<file path="src/rtl/adc_pkg.sv">
// rtl/adc_pkg.sv - shared types and constants for the R2R ladder ADC/DAC path
package adc_pkg;

    localparam int               DAC_WIDTH             = 8;
    localparam logic [7:0]       DAC_MIDSCALE          = 8'h80;
    localparam int               DEFAULT_SETTLE_CYCLES = 100;

    typedef enum logic [1:0] {
        ST_IDLE   = 2'd0,
        ST_SETTLE = 2'd1,
        ST_DECIDE = 2'd2,
        ST_DONE   = 2'd3
    } adc_state_t;

endpackage

</file>
<file path="src/rtl/sync_2ff.sv">
// rtl/sync_2ff.sv - generic 1-bit two-flop synchronizer for asynchronous PMOD inputs
module sync_2ff (
    input  logic clk,
    input  logic rst,
    input  logic d,
    output logic q
);

    logic meta;

    // Two back-to-back flops give metastability a full cycle to resolve
    always_ff @(posedge clk) begin
        if (rst) begin
            meta <= 1'b0;
            q    <= 1'b0;
        end else begin
            meta <= d;
            q    <= meta;
        end
    end

endmodule

</file>
<file path="src/rtl/r2r_sar_adc.sv">
// rtl/r2r_sar_adc.sv - successive-approximation ADC controller driving an R2R ladder
module r2r_sar_adc
    import adc_pkg::*;
#(
    parameter int SETTLE_CYCLES = DEFAULT_SETTLE_CYCLES,
    parameter int WIDTH         = DAC_WIDTH
) (
    input  logic             clk,
    input  logic             rst,
    input  logic             en,
    input  logic             start,
    input  logic             auto_run,
    input  logic             comp_in,
    output logic [WIDTH-1:0] dac_code,
    output logic             busy,
    output logic [WIDTH-1:0] sample,
    output logic             sample_valid
);

    localparam int               IDXW       = (WIDTH > 1) ? $clog2(WIDTH) : 1;
    localparam logic [IDXW-1:0]  IDX_TOP    = IDXW'(WIDTH - 1);
    localparam logic [WIDTH-1:0] MIDSCALE   = {1'b1, {(WIDTH-1){1'b0}}};
    localparam logic [15:0]      TIMER_LAST = 16'(SETTLE_CYCLES - 1);

    adc_state_t       state;
    logic [IDXW-1:0]  bit_idx;
    logic [15:0]      timer;
    logic             comp_s;
    logic [WIDTH-1:0] decide_code;

    sync_2ff u_comp_sync (
        .clk (clk),
        .rst (rst),
        .d   (comp_in),
        .q   (comp_s)
    );

    // Code after a decision: drop the trial bit if Vin is below the ladder, then arm the next bit
    always_comb begin
        decide_code = dac_code;
        if (!comp_s) begin
            decide_code[bit_idx] = 1'b0;
        end
        if (bit_idx != '0) begin
            decide_code[bit_idx - 1'b1] = 1'b1;
        end
    end

    // Conversion sequencer: settle each trial bit, decide it, publish the result
    always_ff @(posedge clk) begin
        if (rst) begin
            state        <= ST_IDLE;
            dac_code     <= '0;
            sample       <= '0;
            sample_valid <= 1'b0;
            busy         <= 1'b0;
            bit_idx      <= IDX_TOP;
            timer        <= '0;
        end else begin
            sample_valid <= 1'b0;
            case (state)
                ST_IDLE: begin
                    busy <= 1'b0;
                    if (en && (start || auto_run)) begin
                        dac_code <= MIDSCALE;
                        bit_idx  <= IDX_TOP;
                        timer    <= '0;
                        busy     <= 1'b1;
                        state    <= ST_SETTLE;
                    end
                end
                ST_SETTLE: begin
                    if (!en) begin
                        busy  <= 1'b0;
                        state <= ST_IDLE;
                    end else begin
                        timer <= timer + 16'd1;
                        if (timer == TIMER_LAST) begin
                            state <= ST_DECIDE;
                        end
                    end
                end
                ST_DECIDE: begin
                    if (!en) begin
                        busy  <= 1'b0;
                        state <= ST_IDLE;
                    end else if (bit_idx == '0) begin
                        dac_code     <= decide_code;
                        sample       <= decide_code;
                        sample_valid <= 1'b1;
                        state        <= ST_DONE;
                    end else begin
                        dac_code <= decide_code;
                        bit_idx  <= bit_idx - 1'b1;
                        timer    <= '0;
                        state    <= ST_SETTLE;
                    end
                end
                ST_DONE: begin
                    if (en && auto_run) begin
                        dac_code <= MIDSCALE;
                        bit_idx  <= IDX_TOP;
                        timer    <= '0;
                        state    <= ST_SETTLE;
                    end else begin
                        busy  <= 1'b0;
                        state <= ST_IDLE;
                    end
                end
                default: begin
                    busy  <= 1'b0;
                    state <= ST_IDLE;
                end
            endcase
        end
    end

endmodule

</file>
<file path="config.mk">
export PLATFORM = asap7
export DESIGN_NAME = r2r_sar_adc
export DESIGN_NICKNAME = d
export VERILOG_FILES = /design/src/rtl/adc_pkg.sv /design/src/rtl/sync_2ff.sv /design/src/rtl/r2r_sar_adc.sv
export SDC_FILE = /design/constraint.sdc
export NUM_CORES = 1
export LEC_CHECK = 0
export BUFFER_PORTS_ARGS = -buffer_cell BUFx2_ASAP7_75t_R
export CAP_MARGIN = 10
export CORE_ASPECT_RATIO = 0.6
export CORE_MARGIN = 1.2
export CORE_UTILIZATION = 45
export CORNER = TC
export CTS_BUF_LIST = BUFx16f_ASAP7_75t_R
export CTS_CLUSTER_SIZE = 30
export DETAILED_ROUTE_END_ITERATION = 8
export PLACE_DENSITY = 0.68
export SLEW_MARGIN = 20
export SYNTH_ARGS = -nofsm -noshare
export SYNTH_HDL_FRONTEND = slang
export SYNTH_SLANG_ARGS = --single-unit
</file>
<file path="constraint.sdc">
# times in ps, capacitances in fF
create_clock -name clk -period 300 [get_ports clk]
set_input_delay 15 -clock clk [delete_from_list [all_inputs] [get_ports clk]]
set_output_delay 15 -clock clk [all_outputs]
set_load 1 [all_outputs]
</file>
; ---- Word-level counts from Yosys, hierarchy flattened
; Index checks and enable logic that the tools add are counted.
[totals]
reg_bits = 41
in_bits = 6
elab_cells = 82
[classes]
addsub = 2
magnitude_cmp = 4
eq_ne = 12
n_mux = 33
bitwise_logic = 5
reduce_logical = 17
[ops]
columns = operator, count
row1 = $mux W16, 5
row2 = $pmux W16 S4, 1
row3 = $mux W8, 5
row4 = $pmux W8 S3, 1
row5 = $add A16 B1 Y16 const B, 1
row6 = $eq A16 B7 Y1 const B, 1
row7 = $ne A2 B2 Y1 const B, 7
row8 = $mux W3, 4
row9 = $mux W2, 5
row10 = $reduce_and A5 Y1, 2
row11 = $pmux W3 S3, 1
row12 = $and A8 B8 Y8, 1
row13 = $lt A3 B4 Y1 const B, 2
row14 = $not A8 Y8, 1
row15 = $or A8 B8 Y8, 1
row16 = $pmux W2 S4, 1
row17 = $mux W1, 7
row18 = $demux W1 S3, 2
row19 = $ge A3 B1 Y1 const B, 2
row20 = $reduce_bool A3 Y1, 2
row21 = $eq A2 B2 Y1 const B, 2
row22 = $logic_and A1 B1 Y1, 4
row23 = $reduce_and A2 Y1, 2
row24 = $reduce_and A4 Y1, 1
row25 = other kinds (11), 12

; ---- Depth between registers and ports, before layout
; Gate-level depths: netlist of the first run.
[depth]
depth_word = 11
ltp_mapped = 7
mapped_depth_nobuf = 5

; ---- By module
; From an unflattened synthesis of the first run, not the netlist that was laid out.
[hier_totals]
hier_cells = 258
area_unflattened_um2 = 32.397
[by_module_without_submodules]
columns = mod, n_inst, cells_per_inst, area_per_inst_um2, seq_area_each_um2
row1 = r2r_sar_adc, 1, 252, 31.478, 11.372
row2 = sync_2ff, 1, 6, 0.919, 0.583

; ---- Least setup slack after synthesis of the first run
; Ideal clock, no wire load.
[synth_timing]
kind = register to register
startpoint = reg timer[0]
endpoint = reg timer[13]
setup_time_ps = 17.9
arrival_time_ps = 254.4
t_required_ps = 282.1
path_slack_ps = 27.7
stages_incl_launch_ff = 8
path_buffers = 2
path_cell_list = DFFHQNx1 BUFx6f OR4x2 NOR2x1 AND4x2 BUFx6f AND3x1 OA21x2
[synth_between]
elab_chain_cells = 3
[synth_lines]
columns = item, line_no
row1 = start: declaration, r2r_sar_adc.sv:27  ; logic [15:0] timer;
row2 = start signal: assignment, r2r_sar_adc.sv:77  ; timer <= timer + 16'd1;
row3 = $add A16 B1 Y16, r2r_sar_adc.sv:77
row4 = $mux W16, r2r_sar_adc.sv:73  ; if (!en) begin
row5 = $pmux W16 S4, r2r_sar_adc.sv:61  ; case (state)
; No other way between the ends. The select of a mux whose other input is x is not followed.
; A chain may end at the register's enable or synchronous reset.

; ---- Final worst setup path of the first run
[layout_timing]
startpoint = reg state[0]
endpoint = reg timer[2]
[layout_between]
elab_chain_cells = 3
[layout_lines]
columns = item, line_no
row1 = start: declaration, r2r_sar_adc.sv:25  ; adc_state_t state;
row2 = start signal: assignment, r2r_sar_adc.sv:52  ; state <= ST_IDLE;
row3 = start signal: assignment, r2r_sar_adc.sv:69  ; state <= ST_SETTLE;
row4 = start signal: assignment, r2r_sar_adc.sv:75  ; state <= ST_IDLE;
row5 = $eq A2 B1 Y1 (tied with other cells), r2r_sar_adc.sv:61
row6 = $ne A2 B2 Y1 (no source line), n/a
row7 = $reduce_and A5 Y1 (no source line), n/a
; Parallel ways exist; a longest one is shown, timed or not.

==> summary.md, run 1 <==
| Metric | Value |
|---|---|
| Outcome | `completed` |
| Layout cell share with drive strength beyond 1 | `0.351` |
| # DRC | `0` |
| Max Cap Viol | `0` |
| Antenna Cells | `0` |
| Num rows | `23` |
| Syn nets | `about 250` |
| Worst slew pin tran | `122 ps` |
| M4 usage | `0.0295` |
| CP Cell Sequence | `BUFx3 -> OAI21x1 -> AO21x1 -> NOR2x1 -> NOR2x1 -> OA211x2` |
| Min-delay worst type | `in -> reg` |
| Switching power | `just under 90 uW` |
| Setup violators final | `0` |
| CTS buffer count | `5` |
| Iter 0 DRT Violations | `76` |
| Maximum vdd drop | `~0.007 V` |
| M3 Usage GRT | `0.0915` |
| Post-DP HPWL | `approximately 430 um` |
| Vias in the first global route | `~2,000` |
| CTS tree | `built` |
| ANT nets after route | `0` |
| Clock sink count | `41` |
| Resized cells post-CTS | `0` |
| Critical path class | `reg -> reg` |
| Worst Setup Start Kind | `flip-flop` |
| Worst-skew pair later-pin latency | `41 ps` |
| Time the worst path needs with I/O delays and setup | `284 ps` |
| RSZ-0062 raised after global routing | `false` |
| Area Overhead vs Synth | `16.0%` |
| Switching portion of total power | `0.226` |
| Fin util | `0.546` |
| Synth Area per Inst | `approximately 0.13 um^2` |
| CP arrival | `~320 ps` |
| Register area share after synthesis | `0.384` |
| Share of synthesized registers carrying an async set or reset | `0` |
| Netlist cell types | `30` |
| I/O pins | `24` |
| Synthesized flop and latch total | `41` |
| Number of vias per cell | `about 6.9` |
| Final WL | `560 um` |
| Leak Pwr | `between 0.03 and 0.04 uW` |
| Fin. Hold Viols | `0` |
| Worst path slowest cell | `DFFHQNx1` |
| Fin. max-slew vios | `0` |
| Tot Pwr | `about 380 uW` |
| Routability cong. | `between 0.5 and 0.6` |
| Tot GR Track Use | `0.0623` |
| TNS Setup | `0 ps` |
| I/O Buffers | `23` |
| Initial Util | `0.471` |
| P per Cell Area | `about 11,000 mW/mm^2` |
| First-pass GRT wire length | `933 um` |
| DIE AREA | `116 um^2` |
| Mapped cell area | `between 30 and 40 um^2` |
| YS warnings | `1` |
| Worst-path clk slew | `between 10 and 15 ps` |
| Core Area | `approximately 66 um^2` |
| H-tree depth | `2` |
| Worst Skew | `2.78 ps` |
| Detailed-route wire length per cell | `around 1.7 um` |
| Worst Setup End Kind | `flip-flop` |
| Nets | `approximately 280` |
| Ys flop type | `DFFHQNx1` |
| Mapped Cells | `242` |
| Critical Path RT | `approximately 330 ps` |
| Slew headroom | `0.619` |
| Crit path top cell by count | `NOR2x1` |
| GRT busiest layer | `M2` |
| Root Buffer Master | `BUFx16f` |
| Worst Path Max Fanout | `15` |
| Max incr delay on CP | `roughly 74 ps` |
| Clock power frac | `0.477` |
| Final worst-path cycle share | `0.948` |
| Via count | `roughly 2,200` |
| Pre-antenna DRT Iters | `4` |
| Most frequent cells in the layout | `DFFHQNx1 (41), INVx1 (30), BUFx2 (24), NAND2x1 (18)` |
| Setup bufs post-CTS | `0` |
| F_max | `3.52 GHz` |
| Sequential Power Share | `0.441` |
| Die width | `approximately 13 um` |
| Longest Clk Path Bufs | `2` |
| Global Route M2 Usage | `0.171` |
| Total grt overflow | `0` |
| Commonest non-fill, non-tap cell in the layout | `DFFHQNx1` |
| DIE HEIGHT | `between 8 and 9 um` |
| Comb power frac | `0.082` |
| P_int | `296 uW` |
| Largest net degree at the start of global routing | `16` |
-- worst max-delay path, delay by kind of cell, from the launching register on --
family / cells / cell delay (ps)
DFF: 1 / 74
AOI/OAI and AO/OA: 3 / 109
and+or+nand+nor: 2 / 58
buffers and inverters: 1 / 33
-- through the flow --
stage	worst slack, ps	hold WS, ps	instances	cell area (um^2)
after floorplan	27.7	21.0	242	31.1
after global placement	22.6	37.8	314	34.3
after detailed placement	20.3	38.5	314	34.3
after CTS	17.7	7.26	322	36.1
after global routing	4.57	8.37	322	36.1
final	15.7	7.75	322	36.1
-- power by group through the flow --
stage | combinational, uW | clock (uW) | sequential (uW)
after floorplan | 26.3 | 0 | 172
after global placement | 30.9 | 0 | 173
after detailed placement | 30.9 | 0 | 173
after CTS | 31.2 | 183 | 169
after global routing | 32.9 | 190 | 169
final | 31.2 | 183 | 169
-- synthesized netlist by cell type (8+ instances only) --
master,n,area share
AND2x2,9,0.025
AND3x1,17,0.048
AO21x1,8,0.023
AOI21x1,14,0.053
BUFx2,8,0.019
DFFHQNx1,41,0.38
INVx1,30,0.042
NAND2x1,18,0.051
NOR2x1,10,0.028
OA211x2,14,0.053
OA21x2,15,0.049
OAI21x1,10,0.038
OR3x1,12,0.034
-- path summary, 6_finish.rpt --
check / startpoint / slack (ps) / depth (start not counted) / endpoint
setup reg to reg: state[0] / 16 / 6 / timer[2]
hold / removal: en / 8 / 2 / state[1]
setup / recovery: state[0] / 16 / 6 / timer[2]
hold reg to reg: u_comp_sync.meta / 50 / 1 / u_comp_sync.q
-- layer usage --
metal / wire, um / part of all wire
M4: 56 / 0.10
M3: 208 / 0.37
M2: 285 / 0.51
M6: 0 / 0
M5: 9 / 0.016
M7: 0 / 0
-- kinds of logic after synthesis --
group	Yosys count	share of synthesized area
buffers and inverters	44	0.0853
AO/OA/AOI/OAI	72	0.270
flip-flops	41	0.384
XOR/XNOR	1	0.00516
AND/OR/NAND/NOR	84	0.256
-- layout make-up --
| cell class | instances | area, um^2 |
|---|---|---|
| inverter | 30 | 1.31 |
| multi-input combinational | 157 | 16.5 |
| sequential | 41 | 12.0 |
| clock buffer | 5 | 1.60 |
| clock inverter | 2 | 0.131 |
| fill | 327 | 30.0 |
| timing repair buffer | 41 | 3.24 |
| tap | 46 | 1.34 |
-- timing repair --
item                                    in CTS  in global routing
hold buffers                                 1                  0
endpoints found under the setup margin       0                  0
hold endpoints to repair                     1                  0
-- state kept, by name, indices dropped and copies added, names as in the netlist --
register and cells:
timer 16, dac_code 8, sample 8, bit_idx 3, state 2, busy 1
sample_valid 1, u_comp_sync.meta 1, u_comp_sync.q 1
Note: power is estimated with default switching activity, not from simulation.
==> inputs of run 2 (changes only) <==
--- a/config.mk
+++ b/config.mk
@@ -7,14 +7,17 @@
 export LEC_CHECK = 0
 export BUFFER_PORTS_ARGS = -buffer_cell BUFx2_ASAP7_75t_R
 export CAP_MARGIN = 10
+export CELL_PAD_IN_SITES_DETAIL_PLACEMENT = 2
+export CELL_PAD_IN_SITES_GLOBAL_PLACEMENT = 2
 export CORE_ASPECT_RATIO = 0.6
 export CORE_MARGIN = 1.2
-export CORE_UTILIZATION = 45
+export CORE_UTILIZATION = 39
 export CORNER = TC
 export CTS_BUF_LIST = BUFx16f_ASAP7_75t_R
 export CTS_CLUSTER_SIZE = 30
 export DETAILED_ROUTE_END_ITERATION = 8
-export PLACE_DENSITY = 0.68
+export PLACE_DENSITY = 0.84
+export SETUP_SLACK_MARGIN = 5.0
 export SLEW_MARGIN = 20
 export SYNTH_ARGS = -nofsm -noshare
 export SYNTH_HDL_FRONTEND = slang
==> run 2 against run 1 <==
  * Sequential power is essentially flat
  * Clock power about the same
  * Global-route usage rose by 0.24 points
  * Clock skew is 0.072 ps higher
  * Critical path depth unchanged
  * Hold slack got worse by 1.0 ps
  * Flip-flop and latch count unchanged
  * Register-to-register slack hardly changed
  * Sequential share of layout area shrank 0.17 points
  * Die area increased by 12%
  * Wire length is 19% higher
  * Clock-buffer cell count stayed put
  * Critical path type unchanged
  * Critical endpoint is now timer[15]
  * Largest power group unchanged
  * Highest routed layer unchanged
==> summary.md, run 2 (same netlist as run 1, synthesis figures left out) <==
| Metric | Value |
|---|---|
| Max Cap Viol | `0 (unchanged)` |
| Tot Pwr | `386 uW (+0.93%)` |
| H-tree depth | `2 (unchanged)` |
| P per Cell Area | `10,600 mW/mm^2 (+0.40%)` |
| F_max | `3.52 GHz (about the same)` |
| Buffers & Inverters on Critical Path | `1 (unchanged)` |
| CTS buffer count | `5 (unchanged)` |
| Longest Clk Path Bufs | `2 (unchanged)` |
| Worst Skew | `2.85 ps (+0.0719 ps)` |
| Detailed-route wire length per cell | `2.04 um (+17%)` |
| Largest net degree at the start of global routing | `16 (unchanged)` |
| Total grt overflow | `0 (unchanged)` |
| Tot GR Track Use | `0.0647 (+0.00239)` |
| CP Cell Sequence | `BUFx6f -> AOI211x1 -> AOI21x1 -> AND4x2 -> AND3x1 -> OA21x2` |
| Area Overhead vs Synth | `16.6%` |
| Slew headroom | `0.620 (+0.00163)` |
| Core Area | `77.3 um^2 (+17%)` |
| Most frequent cells in the layout | `DFFHQNx1 (41), INVx1 (30), BUFx2 (24), NAND2x1 (18), AND3x1 (17)` |
| DIE HEIGHT | `9.32 um (+5.4%)` |
| Leak Pwr | `0.0362 uW (about the same)` |
| Worst Setup End Kind | `flip-flop` |
| Time the worst path needs with I/O delays and setup | `284 ps (-0.0126 ps)` |
| ANT nets after route | `0 (unchanged)` |
| Fin. Hold Viols | `0 (unchanged)` |
| # DRC | `0 (unchanged)` |
| RSZ-0062 raised after global routing | `false` |
| Post-DP HPWL | `499 um (+17%)` |
| Register cell area after layout | `12.0 um^2 (unchanged)` |
| Outcome | `completed` |
| Multi-input gate area in the final layout | `16.5 um^2 (+0.35%)` |
| Routability cong. | `0.532 (-1.8%)` |
| First-pass GRT wire length | `1080 um (+15%)` |
| Iter 0 DRT Violations | `59 (-22%)` |
| Worst-skew pair later-pin latency | `41 ps (about the same)` |
| Kind of cell adding the most delay to the critical path | `simple AND/OR/NAND/NOR gates` |
| Critical path class | `reg -> reg` |
| Initial Util | `0.402 (-0.0683)` |
| CP arrival | `312 ps (-6 ps)` |
| Most flops, register | `timer` |
| Setup violators final | `0 (unchanged)` |
| Worst slew pin tran | `122 ps (-0.523 ps)` |
| Num rows | `25 (+8.7%)` |
| Max incr delay on CP | `70 ps (-4 ps)` |
| Final WL | `666 um (+19%)` |
| TNS Setup | `0 ps (unchanged)` |
| Max reg flops | `16 (unchanged)` |
| Pre-antenna DRT Iters | `2 (-2)` |
| Commonest non-fill, non-tap cell in the layout | `DFFHQNx1` |
| Worst path slowest cell | `AND4x2` |
| Worst-path clk slew | `12 ps (about the same)` |
| Vias in the first global route | `2,224 (+14%)` |
| I/O Buffers | `23 (unchanged)` |
| Layout cell share with drive strength beyond 1 | `0.355 (+0.00362)` |
| Root Buffer Master | `BUFx16f` |
| CTS tree | `built` |
| Worst Path Max Fanout | `15 (unchanged)` |
| Final worst-path cycle share | `0.948 (about the same)` |
| Die width | `13.9 um (+6.1%)` |
| I/O pins | `24 (unchanged)` |
| # fillers | `513 (+57%)` |
| Via count | `2,289 (+3.5%)` |
| Worst Setup Start Kind | `flip-flop` |
| Min-delay worst type | `in -> reg` |
| Number of vias per cell | `7.02 (+2.3%)` |
| Placed cell areas | `34.4 um^2 (+0.26%)` |
| Final design area excluding fillers | `36.3 um^2 (+0.53%)` |
| Maximum vdd drop | `0.00316 V (-55%)` |
| Critical Path RT | `327 ps (-6 ps)` |
| DIE AREA | `130 um^2 (+12%)` |
| Nets | `281 (-0.35%)` |
| Clock sink count | `41 (unchanged)` |
| Fin. max-slew vios | `0 (unchanged)` |
| Antenna Cells | `0 (unchanged)` |
| Regs by FF count | `timer: 16 flops, dac_code: 8 flops, sample: 8 flops` |
## run 2: cell types whose count changed in the layout (fill, tap and decap cells not counted)
| cell | delta |
|---|---|
| NOR2x2 | +1 |
| BUFx6f | +1 |
| BUFx3 | -2 |
| INVx2 | +2 |
| NOR2x1 | -1 |
| INVx3 | -1 |
## run 2: what timing repair did
item | 4_1_cts | 5_1_grt
setup endpoints to repair | 0 | 6
gates resized for setup | 0 | 1
hold buffers | 1 | 0
setup buffers | 0 | 0
hold endpoints to repair | 1 | 0
## run 2: area by class of cell
| class | count | share of cell area |
|---|---|---|
| Inverter | 30 | 0.0362 |
| Sequential cell | 41 | 0.330 |
| Tap cell | 50 | 0.0402 |
| Clock buffer | 5 | 0.0442 |
| Multi-Input combinational cell | 157 | 0.456 |
| Clock inverter | 3 | 0.00483 |
| Timing Repair Buffer | 40 | 0.0885 |
## run 2: report_power, final
| group | total, uW | internal [uW] | switching [uW] |
|---|---|---|---|
| registers | 169 | 167 | 1.92 |
| logic | 33.0 | 12.6 | 20.4 |
| clock network | 185 | 118 | 67.1 |
## run 2: final timing paths
| check | slack [ps] | cells after the start | from | endpoint |
|---|---|---|---|---|
| setup reg to reg | 16 | 6 | state[0] | timer[15] |
| setup / recovery | 16 | 6 | state[0] | timer[15] |
| hold reg to reg | 50 | 1 | u_comp_sync.meta | u_comp_sync.q |
| hold / removal | 7 | 2 | en | state[1] |
## run 2: worst register-to-register path, stage by stage (launching register included)
cell and delay, ps:
DFFHQNx1 68, BUFx6f 30, AOI211x1 15, AOI21x1 29
AND4x2 70, AND3x1 38, OA21x2 22
## run 2: through the flow
stage	hold WS (ps)	std cells	setup slack (ps)	util
after global placement	37.7	317	19.3	0.445
final	6.74	326	15.7	0.469
after CTS	6.72	326	15.7	0.468
after detailed placement	39.4	317	14.0	0.445
after floorplan	21.0	242	27.7	-
after global routing	7.35	326	5.80	0.469
## run 2: layer usage
layer  up-vias  track usage  wire (um)
M1         906            -          -
M2        1264        0.165        320
M5           0       0.0114         12
M6           0            0          0
M3         103        0.114        287
M4          16       0.0243         46
M7           -            0          0
==> inputs of run 3 (changes only) <==
--- a/config.mk
+++ b/config.mk
@@ -13,7 +13,6 @@
 export CORE_MARGIN = 1.2
 export CORE_UTILIZATION = 39
 export CORNER = TC
-export CTS_BUF_LIST = BUFx16f_ASAP7_75t_R
 export CTS_CLUSTER_SIZE = 30
 export DETAILED_ROUTE_END_ITERATION = 8
 export PLACE_DENSITY = 0.84
==> run 3 against run 2 <==
  * Clock power shrank 40%
  * Setup slack worse by 1.9 ps
  * Cell count increased by 0.92%
  * Via count is 1.0% higher
  * Combinational power is essentially flat
  * Critical endpoint unchanged
  * Highest routed layer unchanged
==> summary.md, run 3 (same netlist as run 1, synthesis figures left out) <==
| Metric | Value |
|---|---|
| Via count | `2,313 (+1.0%)` |
| F_max | `3.49 GHz (-0.68%)` |
| Min-delay worst type | `in -> reg` |
| Fin worst setup slack | `13.8 ps (-1.94 ps)` |
| I/O Buffers | `23 (unchanged)` |
| Maximum vdd drop | `0.00193 V (-39%)` |
| Regs by FF count | `timer: 16 flops, dac_code: 8 flops, sample: 8 flops` |
| Commonest non-fill, non-tap cell in the layout | `DFFHQNx1` |
| P per Cell Area | `8710 mW/mm^2 (-18%)` |
| Leak Pwr | `0.0348 uW (-3.8%)` |
| Fin. max-slew vios | `0 (unchanged)` |
| Detailed-route wire length per cell | `2.01 um (-1.7%)` |
| Tot Pwr | `310 uW (-20%)` |
| Worst Setup End Kind | `flip-flop` |
| Longest Clk Path Bufs | `2 (unchanged)` |
| R2r startpoint | `state[0]` |
| Critical path class | `reg -> reg` |
| Worst slew pin tran | `123 ps (+1.03 ps)` |
| TNS Setup | `0 ps (unchanged)` |
| Root Buffer Master | `BUFx4` |
| Die width | `13.9 um (unchanged)` |
| Routability cong. | `0.532 (unchanged)` |
| Worst Skew | `3.83 ps (+0.978 ps)` |
| DIE HEIGHT | `9.32 um (unchanged)` |
| Worst-skew pair later-pin latency | `58 ps (+17 ps)` |
| Critical Path RT | `345 ps (+18 ps)` |
| DIE AREA | `130 um^2 (unchanged)` |
| FF-to-FF setup slack | `14 ps (-2 ps)` |
| Worst Path Max Fanout | `15 (unchanged)` |
| WHS | `2.70 ps (-4.03 ps)` |
| Most flops, register | `timer` |
| ANT nets after route | `0 (unchanged)` |
| RSZ-0062 raised after global routing | `false` |
| Nets | `284 (+1.1%)` |
| Worst slack at placement | `14.0 ps (unchanged)` |
| Worst Setup Start Kind | `flip-flop` |
| Area Overhead vs Synth | `14.4%` |
| GRT busiest layer | `M2` |
| Pre-antenna DRT Iters | `4 (+2)` |
| # DRC | `0 (unchanged)` |
| Final WL | `661 um (-0.75%)` |
| Time the worst path needs with I/O delays and setup | `286 ps (+1.94 ps)` |
| Iter 0 DRT Violations | `36 (-39%)` |
| Initial Util | `0.402 (unchanged)` |
| Fin. Hold Viols | `0 (unchanged)` |
| Final design area excluding fillers | `35.6 um^2 (-1.8%)` |
| Post-DP HPWL | `499 um (unchanged)` |
| Reg2reg path depth | `6 (unchanged)` |
| CP Capture Point | `timer[15]` |
| Largest net degree at the start of global routing | `16 (unchanged)` |
| Max reg flops | `16 (unchanged)` |
| M3 Usage GRT | `0.112 (-0.00168)` |
| # fillers | `514 (+0.19%)` |
| Placed cell areas | `34.4 um^2 (unchanged)` |
| Core Area | `77.3 um^2 (unchanged)` |
| Layout cell share with drive strength beyond 1 | `0.358 (+0.00335)` |
| Final worst-path cycle share | `0.954 (+0.00645)` |
| Resized cells post-CTS | `0 (unchanged)` |
| M4 usage | `0.0283 (+0.00395)` |
| Vias in the first global route | `2,251 (+1.2%)` |
| Reg-to-Reg End | `timer[15]` |
| Setup violators final | `0 (unchanged)` |
| First-pass GRT wire length | `1080 um (+0.56%)` |
| H-tree depth | `2 (unchanged)` |
| Number of vias per cell | `7.03 (+0.13%)` |
| CP arrival | `331 ps (+20 ps)` |
| Antenna Cells | `0 (unchanged)` |
| Worst hold path cell count | `3 (+1)` |
| Max Cap Viol | `0 (unchanged)` |
| Clock sink count | `41 (unchanged)` |
| Slew headroom | `0.617 (-0.00322)` |
| Outcome | `completed` |
| I/O pins | `24 (unchanged)` |
| Setup bufs post-CTS | `0 (unchanged)` |
| CTS buffer count | `5 (unchanged)` |
| Num rows | `25 (unchanged)` |
| Global Route M2 Usage | `0.165 (-0.000595)` |
| CTS tree | `built` |
| Tot GR Track Use | `0.0657 (+0.00103)` |
| Total grt overflow | `0 (unchanged)` |
| Crit path from | `state[0]` |
| Worst-path clk slew | `25 ps (+14 ps)` |
| Most frequent cells in the layout | `DFFHQNx1 (41), INVx1 (30), BUFx2 (27), NAND2x1 (18), AND3x1 (17)` |
run 3: cell count changes in the layout (fill, tap and decap cells not counted), moves of 2 or more:
cell,delta
BUFx16f,-5
BUFx2,+3
BUFx4,+5
BUFx4f,+2
INVx2,-3
run 3: through the flow:
stage | util | std cells
floorplan | - | 242
global placement | 0.445 | 317
detailed placement | 0.445 | 317
CTS | 0.461 | 329
global route | 0.461 | 329
finish | 0.461 | 329
run 3: layer usage:
| layer | vias to the layer above | routed length (um) |
|---|---|---|
| M7 | - | 0 |
| M1 | 912 | - |
| M3 | 93 | 277 |
| M4 | 16 | 49 |
| M6 | 0 | 0 |
| M2 | 1292 | 319 |
| M5 | 0 | 14 |
run 3: where the power goes:
part / switching, uW / internal, uW
registers: 1.92 / 164
logic: 20.1 / 13.0
clock network: 55.1 / 56.3
total: 77.1 / 233
run 3: layout make-up:
type	instances	area [um^2]	area share
tap	50	1.46	0.0410
clock buffer	8	0.948	0.0266
timing repair buffer	43	3.43	0.0963
multi-input combinational	157	16.5	0.463
inverter	30	1.31	0.0369
sequential	41	12.0	0.336
run 3: timing repair:
| action | CTS | global route |
|---|---|---|
| hold buffers | 4 | 0 |
| endpoints found under the hold margin | 8 | 0 |
| setup endpoints to repair | 0 | 2 |
run 3: worst max-delay path, cell delays in order, from the launching register on:
cell and delay (ps):
DFFHQNx1 73, BUFx6f 29, AOI211x1 14, AOI21x1 28, AND4x2 69, AND3x1 33, OA21x2 21
run 3: worst min path at each step:
stage	start	endpoint	slack, ps
2_1_floorplan	comp_in	u_comp_sync.meta	21
3_3_place_gp	comp_in	u_comp_sync.meta	38
3_5_place_dp	comp_in	u_comp_sync.meta	39
4_1_cts	en	state[1]	3
5_1_grt	en	state[1]	3
6_report	en	state[1]	3
